File: config.mk
export PLATFORM = ihp-sg13g2
export DESIGN_NAME = gamma_lut_ctrl
export DESIGN_NICKNAME = d
export VERILOG_FILES = /design/src/rtl/gamma_lut_ctrl.sv
export SDC_FILE = /design/constraint.sdc
export NUM_CORES = 2
export LEC_CHECK = 0
export ABC_CLOCK_PERIOD_IN_PS = 1460
export BUFFER_PORTS_ARGS = -buffer_cell sg13g2_buf_2
export CAP_MARGIN = 30
export CORE_ASPECT_RATIO = 1.75
export CORE_MARGIN = 35
export CORE_UTILIZATION = 35
export CTS_CLUSTER_DIAMETER = 50
export CTS_CLUSTER_SIZE = 5
export DETAILED_ROUTE_END_ITERATION = 8
export GPL_TIMING_DRIVEN = 0
export PLACE_DENSITY = 0.56
export RECOVER_POWER = 100
export SLEW_MARGIN = 20
export SYNTH_ARGS = -nofsm -noshare
export SYNTH_HDL_FRONTEND = slang
export SYNTH_SLANG_ARGS = --single-unit
File: constraint.sdc
create_clock -name clk -period 1.46 [get_ports clk]
set_clock_uncertainty 0.05 [all_clocks]
set_input_delay 0.219 -clock clk [delete_from_list [all_inputs] [get_ports clk]]
set_output_delay 0.219 -clock clk [all_outputs]
set_load 0.02 [all_outputs]
File: src/rtl/gamma_lut_ctrl.sv
// rtl/gamma_lut_ctrl.sv - double-buffered programmable gamma LUT with frame-synchronous bank swap
module gamma_lut_ctrl #(
    parameter int DATA_W = 8,
    parameter int ADDR_W = 8,
    parameter int LAT    = 2
) (
    input  logic              clk,
    input  logic              rst,
    input  logic              frame_start,
    input  logic              src_valid,
    input  logic [DATA_W-1:0] src_data,
    output logic              dst_valid,
    output logic [DATA_W-1:0] dst_data,
    input  logic              cfg_start,
    input  logic              cfg_valid,
    input  logic [DATA_W-1:0] cfg_data,
    output logic              cfg_ready,
    output logic              cfg_done,
    output logic              busy,
    output logic              active_bank,
    output logic              table_valid
);

    localparam int DEPTH = 1 << ADDR_W;

    typedef enum logic [1:0] {
        IDLE      = 2'd0,
        LOAD      = 2'd1,
        SWAP_WAIT = 2'd2
    } state_t;

    state_t            state;
    logic [ADDR_W-1:0] wr_addr;

    logic [DATA_W-1:0] bank0 [DEPTH];
    logic [DATA_W-1:0] bank1 [DEPTH];
    logic [DATA_W-1:0] rd0;
    logic [DATA_W-1:0] rd1;

    logic              swap_now;
    logic              rd_bank;
    logic              rd_table;
    logic              wr_en;
    logic [ADDR_W-1:0] rd_addr;

    logic              s1_bank;
    logic              s1_table;
    logic [DATA_W-1:0] s1_pix;
    logic [LAT-1:0]    vld_pipe;

    // A pixel arriving with the accepted frame_start must already see the new bank.
    assign swap_now = (state == SWAP_WAIT) && frame_start;
    assign rd_bank  = active_bank ^ swap_now;
    assign rd_table = table_valid | swap_now;
    assign wr_en    = cfg_valid && cfg_ready;
    assign rd_addr  = src_data[ADDR_W-1:0];

    // Writes always go to the shadow bank, so reads and writes never collide.
    always_ff @(posedge clk) begin
        if (wr_en && active_bank) begin
            bank0[wr_addr] <= cfg_data;
        end
        rd0 <= bank0[rd_addr];
    end

    always_ff @(posedge clk) begin
        if (wr_en && !active_bank) begin
            bank1[wr_addr] <= cfg_data;
        end
        rd1 <= bank1[rd_addr];
    end

    always_ff @(posedge clk or posedge rst) begin
        if (rst) begin
            state       <= IDLE;
            wr_addr     <= '0;
            active_bank <= 1'b0;
            table_valid <= 1'b0;
            cfg_ready   <= 1'b0;
            cfg_done    <= 1'b0;
            busy        <= 1'b0;
        end else begin
            cfg_done <= 1'b0;
            case (state)
                IDLE: begin
                    if (cfg_start) begin
                        state     <= LOAD;
                        wr_addr   <= '0;
                        cfg_ready <= 1'b1;
                        busy      <= 1'b1;
                    end
                end
                LOAD: begin
                    if (wr_en) begin
                        wr_addr <= wr_addr + 1'b1;
                        if (&wr_addr) begin
                            state     <= SWAP_WAIT;
                            cfg_ready <= 1'b0;
                        end
                    end
                end
                SWAP_WAIT: begin
                    if (frame_start) begin
                        active_bank <= ~active_bank;
                        table_valid <= 1'b1;
                        cfg_done    <= 1'b1;
                        busy        <= 1'b0;
                        state       <= IDLE;
                    end
                end
                default: begin
                    state     <= IDLE;
                    cfg_ready <= 1'b0;
                    busy      <= 1'b0;
                end
            endcase
        end
    end

    // Stage 1 runs alongside the RAM read; stage 2 picks table output or bypass.
    always_ff @(posedge clk or posedge rst) begin
        if (rst) begin
            s1_bank  <= 1'b0;
            s1_table <= 1'b0;
            s1_pix   <= '0;
            vld_pipe <= '0;
            dst_data <= '0;
        end else begin
            s1_bank  <= rd_bank;
            s1_table <= rd_table;
            s1_pix   <= src_data;
            vld_pipe <= {vld_pipe[LAT-2:0], src_valid};
            if (!s1_table) begin
                dst_data <= s1_pix;
            end else if (s1_bank) begin
                dst_data <= rd1;
            end else begin
                dst_data <= rd0;
            end
        end
    end

    assign dst_valid = vld_pipe[LAT-1];

endmodule

File: ihp-sg13g2_excerpts/config.mk
# Excerpt of ihp-sg13g2/config.mk
# A value set with ?= is a default, which the design's own settings replace.
export DONT_USE_CELLS += \
sg13g2_lgcp_1 \
sg13g2_sighold \
sg13g2_slgcp_1 \
sg13g2_dfrbp_2
export IO_PLACER_V ?= Metal2
export IO_PLACER_H ?= Metal3
export CORE_MARGIN ?= 17.5
export PLACE_DENSITY ?= 0.65
export MIN_ROUTING_LAYER    ?= Metal2
export MAX_ROUTING_LAYER    ?= Metal5
File: ihp-sg13g2_excerpts/tech.lef
# Excerpt of ihp-sg13g2/lef/sg13g2_tech.lef
LAYER Metal2
  TYPE ROUTING ;
  DIRECTION VERTICAL ;
  PITCH 0.48 ;
  WIDTH 0.20 ;
END Metal2
LAYER Metal3
  TYPE ROUTING ;
  DIRECTION HORIZONTAL ;
  PITCH 0.42 ;
  WIDTH 0.20 ;
END Metal3
LAYER Metal4
  TYPE ROUTING ;
  DIRECTION VERTICAL ;
  PITCH 0.48 ;
  WIDTH 0.20 ;
END Metal4
LAYER Metal5
  TYPE ROUTING ;
  DIRECTION HORIZONTAL ;
  PITCH 0.42 ;
  WIDTH 0.20 ;
END Metal5
# Excerpt of ihp-sg13g2/lef/sg13g2_stdcell.lef
SITE CoreSite
  CLASS CORE ;
  SIZE 0.48 BY 3.78 ;
END CoreSite
File: ihp-sg13g2_excerpts/setRC.tcl
# Excerpt of ihp-sg13g2/setRC.tcl
# Resistance in kohm and capacitance in pF, per um of wire. Final timing uses extracted values instead.
set_layer_rc -layer Metal2 -resistance 2.53519E-03 -capacitance 1.69121E-04
set_layer_rc -layer Metal3 -resistance 1.54329E-03 -capacitance 1.82832E-04
set_layer_rc -layer Metal4 -resistance 6.31424E-04 -capacitance 1.66454E-04
set_layer_rc -layer Metal5 -resistance 6.84051E-04 -capacitance 8.57431E-05
set_wire_rc -signal -resistance 2.07259E-03 -capacitance 1.73072E-04
set_wire_rc -clock -resistance 2.48603E-03 -capacitance 1.44812E-04
File: ihp-sg13g2_excerpts/cells.lib
/* Parts of the Liberty data used for synthesis and timing (excerpt, values as in the source).
   Cells: for some kinds of gate, the type with the most instances after synthesis. It also covers
   part of the worst setup path after synthesis. Delay tables are given for some arcs of that path,
   cut to the rows and columns near its slews and loads. Where several tables fit an arc's edges,
   the slowest sets its delay; tables that set no delay on this path are left out. Further tables
   are examples, with their first few index points only. Everything else is left out. */
/* ihp-sg13g2/lib/sg13g2_stdcell_typ_1p20V_25C.lib */
library (sg13g2_stdcell_typ_1p20V_25C) {
  delay_model : table_lookup;
  capacitive_load_unit (1,pf);
  leakage_power_unit : "1pW";
  time_unit : "1ns";
  voltage_unit : "1V";
  nom_temperature : 25;
  nom_voltage : 1.2;
  operating_conditions (sg13g2_stdcell_typ_1p20V_25C) {
    process : 1;
    temperature : 25;
    voltage : 1.2;
  }
  power_lut_template (POWER_7x7ds1) {
    variable_1 : input_transition_time;
    variable_2 : total_output_net_capacitance;
  }
  lu_table_template (TIMING_DELAY_7x7ds1) {
    variable_1 : input_net_transition;
    variable_2 : total_output_net_capacitance;
  }
  power_lut_template (passive_POWER_7x1ds1) {
    variable_1 : input_transition_time;
  }
  cell (sg13g2_a22oi_1) {
    area : 10.8486;
    pin (Y) {
      direction : "output";
      function : "!((A1*A2)+(B1*B2))";
      max_capacitance : 0.3;
      timing () {
        related_pin : "A1";
        timing_sense : negative_unate;
        timing_type : combinational;
        when : "(A2 * B1)";
        cell_rise (TIMING_DELAY_7x7ds1) {
          index_1 ("0.0186, 0.0966");
          index_2 ("0.001, 0.0234");
          values ( \
            "0.0540753, 0.18555", \
            "0.082028, 0.218856" \
          );
        }
      }
    }
    pin (A1) {
      direction : "input";
      capacitance : 0.00310361;
      rise_capacitance : 0.00308057;
      fall_capacitance : 0.00312665;
    }
    pin (A2) {
      direction : "input";
      capacitance : 0.00309569;
      rise_capacitance : 0.00314706;
      fall_capacitance : 0.00304433;
    }
    pin (B1) {
      direction : "input";
      capacitance : 0.00303787;
      rise_capacitance : 0.00317505;
      fall_capacitance : 0.0029007;
    }
    pin (B2) {
      direction : "input";
      capacitance : 0.00301539;
      rise_capacitance : 0.00307879;
      fall_capacitance : 0.002952;
    }
  }
  cell (sg13g2_buf_16) {
    area : 45.36;
    pin (X) {
      direction : "output";
      function : "A";
      max_capacitance : 4.8;
      timing () {
        related_pin : "A";
        timing_sense : positive_unate;
        timing_type : combinational;
        cell_rise (TIMING_DELAY_7x7ds1) {
          index_1 ("0.0186, 0.0966");
          index_2 ("0.001, 0.3744");
          values ( \
            "0.0559696, 0.129942", \
            "0.09361, 0.168776" \
          );
        }
      }
    }
    pin (A) {
      direction : "input";
      capacitance : 0.0170499;
      rise_capacitance : 0.0173358;
      fall_capacitance : 0.016764;
    }
  }
  cell (sg13g2_buf_4) {
    area : 14.5152;
    cell_leakage_power : 337.354;
    pin (X) {
      direction : "output";
      function : "A";
      max_capacitance : 1.2;
    }
    pin (A) {
      direction : "input";
      capacitance : 0.00370215;
      rise_capacitance : 0.0038592;
      fall_capacitance : 0.00354511;
    }
  }
  cell (sg13g2_buf_8) {
    area : 23.5872;
    pin (X) {
      direction : "output";
      function : "A";
      max_capacitance : 2.4;
      timing () {
        related_pin : "A";
        timing_sense : positive_unate;
        timing_type : combinational;
        cell_rise (TIMING_DELAY_7x7ds1) {
          index_1 ("0.0186, 0.0966, 0.174");
          index_2 ("0.001, 0.1872, 0.312");
          values ( \
            "0.0558704, 0.128711, 0.172578", \
            "0.0936785, 0.167695, 0.211413", \
            "0.118276, 0.194256, 0.23788" \
          );
        }
      }
    }
    pin (A) {
      direction : "input";
      capacitance : 0.00856578;
      rise_capacitance : 0.00870885;
      fall_capacitance : 0.00842272;
    }
  }
  cell (sg13g2_dfrbpq_1) {
    area : 48.9888;
    cell_leakage_power : 510.516;
    pin (Q) {
      direction : "output";
      function : "IQ";
      max_capacitance : 0.3;
    }
    pin (CLK) {
      direction : "input";
      capacitance : 0.00276968;
      rise_capacitance : 0.00296935;
      fall_capacitance : 0.00253673;
      internal_power () {
        rise_power (passive_POWER_7x1ds1) {
          index_1 ("0.0186, 0.0966");
          values ( \
            "0.0110468, 0.0106605" \
          );
        }
      }
    }
    pin (D) {
      direction : "input";
      capacitance : 0.00141962;
      rise_capacitance : 0.00140953;
      fall_capacitance : 0.00142972;
    }
    pin (RESET_B) {
      direction : "input";
      capacitance : 0.00508666;
      rise_capacitance : 0.00509659;
      fall_capacitance : 0.00507838;
    }
    ff (IQ,IQN) {
      clear : "RESET_B'";
      clocked_on : "CLK";
      next_state : "D";
    }
  }
  cell (sg13g2_mux2_1) {
    area : 18.144;
    cell_leakage_power : 246.339;
    pin (X) {
      direction : "output";
      function : "(!S*A0)+(S*A1)";
      max_capacitance : 0.3;
      internal_power () {
        related_pin : "S";
        rise_power (POWER_7x7ds1) {
          index_1 ("0.0186, 0.0966");
          index_2 ("0.001, 0.0234");
          values ( \
            "0.00907677, 0.00945737", \
            "0.00898543, 0.00934673" \
          );
        }
      }
    }
    pin (A0) {
      direction : "input";
      capacitance : 0.00278055;
      rise_capacitance : 0.00282301;
      fall_capacitance : 0.00273808;
    }
    pin (A1) {
      direction : "input";
      capacitance : 0.00288461;
      rise_capacitance : 0.0029269;
      fall_capacitance : 0.00284232;
    }
    pin (S) {
      direction : "input";
      capacitance : 0.00505031;
      rise_capacitance : 0.00509659;
      fall_capacitance : 0.00500403;
    }
  }
  cell (sg13g2_mux4_1) {
    area : 38.1024;
    pin (X) {
      direction : "output";
      function : "(A0*(!S0*!S1))+(A1*(S0*!S1))+(A2*(!S0*S1))+(A3*(S0*S1))";
      max_capacitance : 0.3;
      timing () {
        related_pin : "A3";
        timing_sense : positive_unate;
        timing_type : combinational;
        cell_fall (TIMING_DELAY_7x7ds1) {
          index_1 ("0.0186, 0.0966");
          index_2 ("0.001, 0.0234");
          values ( \
            "0.171646, 0.252591", \
            "0.202228, 0.283032" \
          );
        }
      }
      timing () {
        related_pin : "S0";
        timing_sense : negative_unate;
        timing_type : combinational;
        when : "(A2 * !A3 * S1)";
        cell_fall (TIMING_DELAY_7x7ds1) {
          index_1 ("0.0186, 0.0966, 0.174");
          index_2 ("0.001, 0.0234");
          values ( \
            "0.194835, 0.275779", \
            "0.234428, 0.315231", \
            "0.259685, 0.3404" \
          );
        }
      }
    }
    pin (A0) {
      direction : "input";
      capacitance : 0.0027824;
      rise_capacitance : 0.00282588;
      fall_capacitance : 0.00273892;
    }
    pin (A1) {
      direction : "input";
      capacitance : 0.00275974;
      rise_capacitance : 0.00280055;
      fall_capacitance : 0.00271894;
    }
    pin (A2) {
      direction : "input";
      capacitance : 0.00278105;
      rise_capacitance : 0.0028228;
      fall_capacitance : 0.0027393;
    }
    pin (A3) {
      direction : "input";
      capacitance : 0.00284281;
      rise_capacitance : 0.00288339;
      fall_capacitance : 0.00280222;
    }
    pin (S0) {
      direction : "input";
      capacitance : 0.00824878;
      rise_capacitance : 0.00983066;
      fall_capacitance : 0.0066669;
    }
    pin (S1) {
      direction : "input";
      capacitance : 0.00501805;
      rise_capacitance : 0.0050733;
      fall_capacitance : 0.0049628;
    }
  }
  cell (sg13g2_nand2_1) {
    area : 7.2576;
    cell_leakage_power : 81.2456;
    pin (Y) {
      direction : "output";
      function : "!(A*B)";
      max_capacitance : 0.3;
    }
    pin (A) {
      direction : "input";
      capacitance : 0.00288593;
      rise_capacitance : 0.00292764;
      fall_capacitance : 0.00284422;
    }
    pin (B) {
      direction : "input";
      capacitance : 0.00297812;
      rise_capacitance : 0.00309603;
      fall_capacitance : 0.0028602;
    }
  }
  cell (sg13g2_nand4_1) {
    area : 10.8864;
    pin (Y) {
      direction : "output";
      function : "!(A*B*C*D)";
      max_capacitance : 0.3;
      timing () {
        related_pin : "D";
        timing_sense : negative_unate;
        timing_type : combinational;
        cell_fall (TIMING_DELAY_7x7ds1) {
          index_1 ("0.0186, 0.0966");
          index_2 ("0.001, 0.0234");
          values ( \
            "0.0829563, 0.26089", \
            "0.108794, 0.289985" \
          );
        }
      }
    }
    pin (A) {
      direction : "input";
      capacitance : 0.00287103;
      rise_capacitance : 0.00290247;
      fall_capacitance : 0.00283958;
    }
    pin (B) {
      direction : "input";
      capacitance : 0.00301034;
      rise_capacitance : 0.00310698;
      fall_capacitance : 0.00291369;
    }
    pin (C) {
      direction : "input";
      capacitance : 0.00302907;
      rise_capacitance : 0.00313842;
      fall_capacitance : 0.00291972;
    }
    pin (D) {
      direction : "input";
      capacitance : 0.00299934;
      rise_capacitance : 0.00312127;
      fall_capacitance : 0.00287742;
    }
  }
}
# The excerpt's cells in the synthesized netlist
[synth_cell_usage]
columns = ["cell", "n", "total_area_um2"]
rows = [
  ["mux2_1", 4186, 75950.8],
  ["dfrbpq_1", 4147, 203156.6],
  ["mux4_1", 1144, 43589.1],
  ["buf_4", 501, 7272.1],
  ["nand2_1", 425, 3084.5],
  ["buf_8", 332, 7831.0],
  ["a22oi_1", 117, 1269.3],
  ["buf_16", 31, 1406.2],
  ["nand4_1", 9, 98.0],
  ["other types (29)", 1725, 14611.4],
  ["all cells", 12617, 358268.8],
]

# Worst setup path after synthesis, arc by arc
# Ideal clock, no wire load.
[synth_launch]
kind = "input -> register"
input_arrival_ns = 0.2190
[synth_path_arcs]
columns = ["cell", "pins", "edges", "input_transition_ns", "fanout", "output_load_pF", "arc_delay_ns"]
rows = [
  ["buf_16", "A->X", "rise->rise", 0.0000, 5, 0.0694, 0.0605],
  ["buf_16", "A->X", "rise->rise", 0.0303, 7, 0.1214, 0.0855],
  ["buf_16", "A->X", "rise->rise", 0.0442, 8, 0.0742, 0.0829],
  ["buf_8", "A->X", "rise->rise", 0.0333, 10, 0.0936, 0.0993],
  ["mux4_1", "S0->X", "rise->fall", 0.0596, 1, 0.0028, 0.2221],
  ["mux4_1", "A3->X", "fall->fall", 0.0379, 1, 0.0028, 0.1857],
  ["mux4_1", "A3->X", "fall->fall", 0.0379, 1, 0.0031, 0.1869],
  ["a22oi_1", "A1->Y", "fall->rise", 0.0389, 1, 0.0031, 0.0739],
  ["nand4_1", "D->Y", "rise->fall", 0.0692, 1, 0.0014, 0.1032],
]
[synth_path_end]
arrival_time_ns = 1.3191
t_required_ns = 1.2782
slack_ns = -0.0409

==> results by group <==
Clock network
  • CTS Root Cell: buf_16
  • CTS buffer count: 1029
  • Clock latency on the worst-skew pair: 0.61 ns
  • Clk sink count: 4147
  • # H-tree levels: 7
  • CTS clk-pin slew, worst paths: approximately 0.02 ns
  • CTS Buffer Depth: 5
  • TritonCTS clock tree: done

GRT
  • Metal2 usage: 0.388
  • Overflow after GRT: 0
  • Routing usage on Metal4: 0.0924
  • Number of global-route vias before repair: ~130k
  • Largest net degree at the start of global routing: 17
  • Initial antenna violation count: between 150 and 200
  • Gr usage total: 0.174
  • Global-route wire length before repair: 1970000 um
  • Routing usage on Metal3: 0.231
  • Top Usage Layer GRT: Metal2

STA
  • Slew Limit Fails: 0
  • Final Hold Fails: 1
  • Min Hold Slack: -0.312 ns
  • F_max: 0.354 GHz
  • Unrepaired setup endpoints after global routing: true
  • Min cycle time layout: 2.82 ns
  • Count of final setup violators: 4100
  • Pins over their fanout limit: 11
  • Pin slew with the least headroom to its limit: 1.04 ns
  • Max-slew headroom: 0.583
  • Fin crit share: 1.93
  • Slack of the critical path: -1.36 ns

Floorplan
  • Die area: 1180000 um^2
  • Io pins: 36
  • Well Taps: 0
  • Die height: 1410 um
  • Area of the core: 1020000 um^2
  • Initial core utilization: 0.351
  • Die W: 835 um
  • Rows: 353

Worst setup path
  • Family with the most delay on the worst path: buffers and inverters
  • R2R depth: 7
  • Cell with the most instances on the worst path: buf_4
  • Max incr delay on CP: 0.78 ns
  • Reg2reg end: rd0[1]
  • FF-to-FF Start: bank0[3][1]
  • R2R Setup Slk: -0.71 ns
  • Critical path class: in2reg
  • Buf/Inv on CP: 9
  • Slowest cell on the critical path: nor2_1
  • Kind of start point of the critical path: primary input
  • Worst path required time: 1.85 ns
  • WP data arrival: 3.21 ns
  • CP endpoint kind: register
  • Max FO, Critical Path: 8
  • Cell Chain, Critical Path: buf_1 > buf_4 > buf_2 > inv_1 > buf_4 > buf_4 > buf_2 > buf_4 > buf_8 > nor2_1 > a22oi_1 > a22oi_1

Route
  • Via density: ~7.6
  • DR DRC count: 0
  • WL per Instance: 83.4 um
  • ANT nets after route: 0
  • Initial DRC count: around 22000
  • Routed WL: 1650000 um
  • Pre-antenna DRT Iters: 7
  • Via count: about 150k

Synthesis
  • Cell area after synthesis: 358000 um^2
  • Register bit total from synthesis: 4147
  • Ys Warns: 1
  • Synthesized area per cell: 28.4 um^2
  • Syn Inst Count: 12617
  • Distinct cells, synth: 38
  • Sequential element share of the synthesized area: 0.567

Power and ir drop
  • Switching power: 64.1 mW
  • Internal: about 280 mW
  • Pwr Density: 716 nW/um^2
  • Net Sw Frac: 0.187
  • Power share of the sequential group: 0.466
  • Clock power share: 0.452
  • Combinational power share: 0.082
  • VDD IR max: about 28 mV
  • Pleak: 38300 nW

Hold path
  • Hold Crit Depth: 1
  • Hold endpoint: s1_pix[2]
  • Worst Hold Class: in2reg
  • Min-delay src: src_data[2]

Finish
  • Share of layout cells above drive strength 1: 0.173
  • Layout Nets: 19657
  • Area Growth Syn to Fin: 33.7%
  • Most frequent cells in the layout: mux2_1 (4177), dfrbpq_1 (4141), tiehi (4112)
  • Commonest non-fill, non-tap cell in the layout: mux2_1
  • Cell area after layout: 479000 um^2

Place
  • GPL Wtd Cong: roughly 0.6
  • DP Area: 403000 um^2
  • Port Buffers: 26
  • DP Wirelength: 1350000 um

Status
  • Run status: complete, but fails checks
  • Failing checks: hold timing, fanout limit, setup timing

Run
  • Max Cap Violations: 0
metrics by stage:
stage	util	TNS (ns)	worst slack, ns	cells	total power [mW]
2_1_floorplan	-	-0.0224	-0.00813	16728	171
5_1_grt	0.469	-1827.95	-0.884	19731	346
6_report	0.470	-1558.21	-1.36	19783	343
4_1_cts	0.456	-2166.02	-0.990	19256	338
3_3_place_gp	0.381	-2485.62	-2.63	16754	181
3_5_place_dp	0.395	-4085.26	-4.80	17934	184
per-layer routing:
layer   wire [um]  vias to the layer above
Metal2     719000                    76297
Metal1          -                    61151
Metal4     310000                     1131
Metal5      18600                        -
Metal3     601000                    11904
synthesized netlist by cell type, drive strengths merged:
cell type  instances  area, um^2
a21o              10         127
a21oi            110         998
a221oi            42         610
a22oi            117        1270
and2              57         517
and3               4        50.8
and4               3        43.5
buf             1554       21900
dfrbpq          4147      203000
inv               22         142
mux2            4186       76000
mux4            1144       43600
nand2            449        3350
nand2b           123        1120
nand3             54         490
nand3b             2        25.4
nand4              9        98.0
nor2             277        2040
nor2b             35         321
nor3              52         479
nor4               4        43.5
o21ai            189        1710
or2               17         154
or3                4        50.8
tiehi              1        7.26
xnor2              4        58.1
xor2               1        14.5
worst max-delay path by stage:
stage / start / to / slack (ns) / cells after the start
floorplan: src_data[2] / rd1[6] / -0.008 / 10
global placement: src_data[2] / rd0[4] / -2.63 / 11
detailed placement: src_data[1] / rd1[6] / -4.80 / 21
CTS: src_data[0] / rd0[6] / -0.99 / 18
global route: src_data[2] / rd0[1] / -0.88 / 14
finish: src_data[6] / rd1[7] / -1.36 / 12
cell families (layout without fill, tap and decap cells):
kind of cell              after synthesis  count (layout)  synth area share
and+or+nand+nor                      1090            1090            0.0245
DFF                                  4147            4147             0.567
AOI/OAI and AO/OA                     468             468            0.0132
buffers and inverters                1576            4554            0.0614
other                                   1            4189         0.0000203
xor gates and xnor gates                5               5          0.000203
muxes                                5330            5330             0.334
flip-flops by register name, indices dropped and copies added (netlist names), 8 cells and up:
signal,flops
bank0,2048
bank1,2048
dst_data,8
rd0,8
rd1,8
s1_pix,8
wr_addr,8
layout make-up:
cell class,count,area [um^2]
timing repair buffer,1888,34600
inverter,22,167
clock buffer,1094,49600
antenna,77,419
fill,54437,541000
buffer,1542,27300
multi-input combinational,6893,134000
clock inverter,8,47.2
sequential,4147,203000
tie,4112,29800
power groups by stage:
stage | combinational, mW | sequential, mW | clock [mW]
after floorplan | 11.0 | 160 | 0
after global placement | 20.2 | 161 | 0
after detailed placement | 23.3 | 161 | 0
after CTS | 25.2 | 160 | 153
after global routing | 28.4 | 160 | 158
final | 28.1 | 160 | 155
timing repair:
item | CTS | global route
pin swaps | 94 | 188
hold buffers | 20 | 3
setup buffers | 208 | 469
hold endpoints to repair | 27 | 5
endpoints found under the setup margin | 4123 | 4132
resized for setup | 1168 | 967
Power figures use the tool's default switching activity.
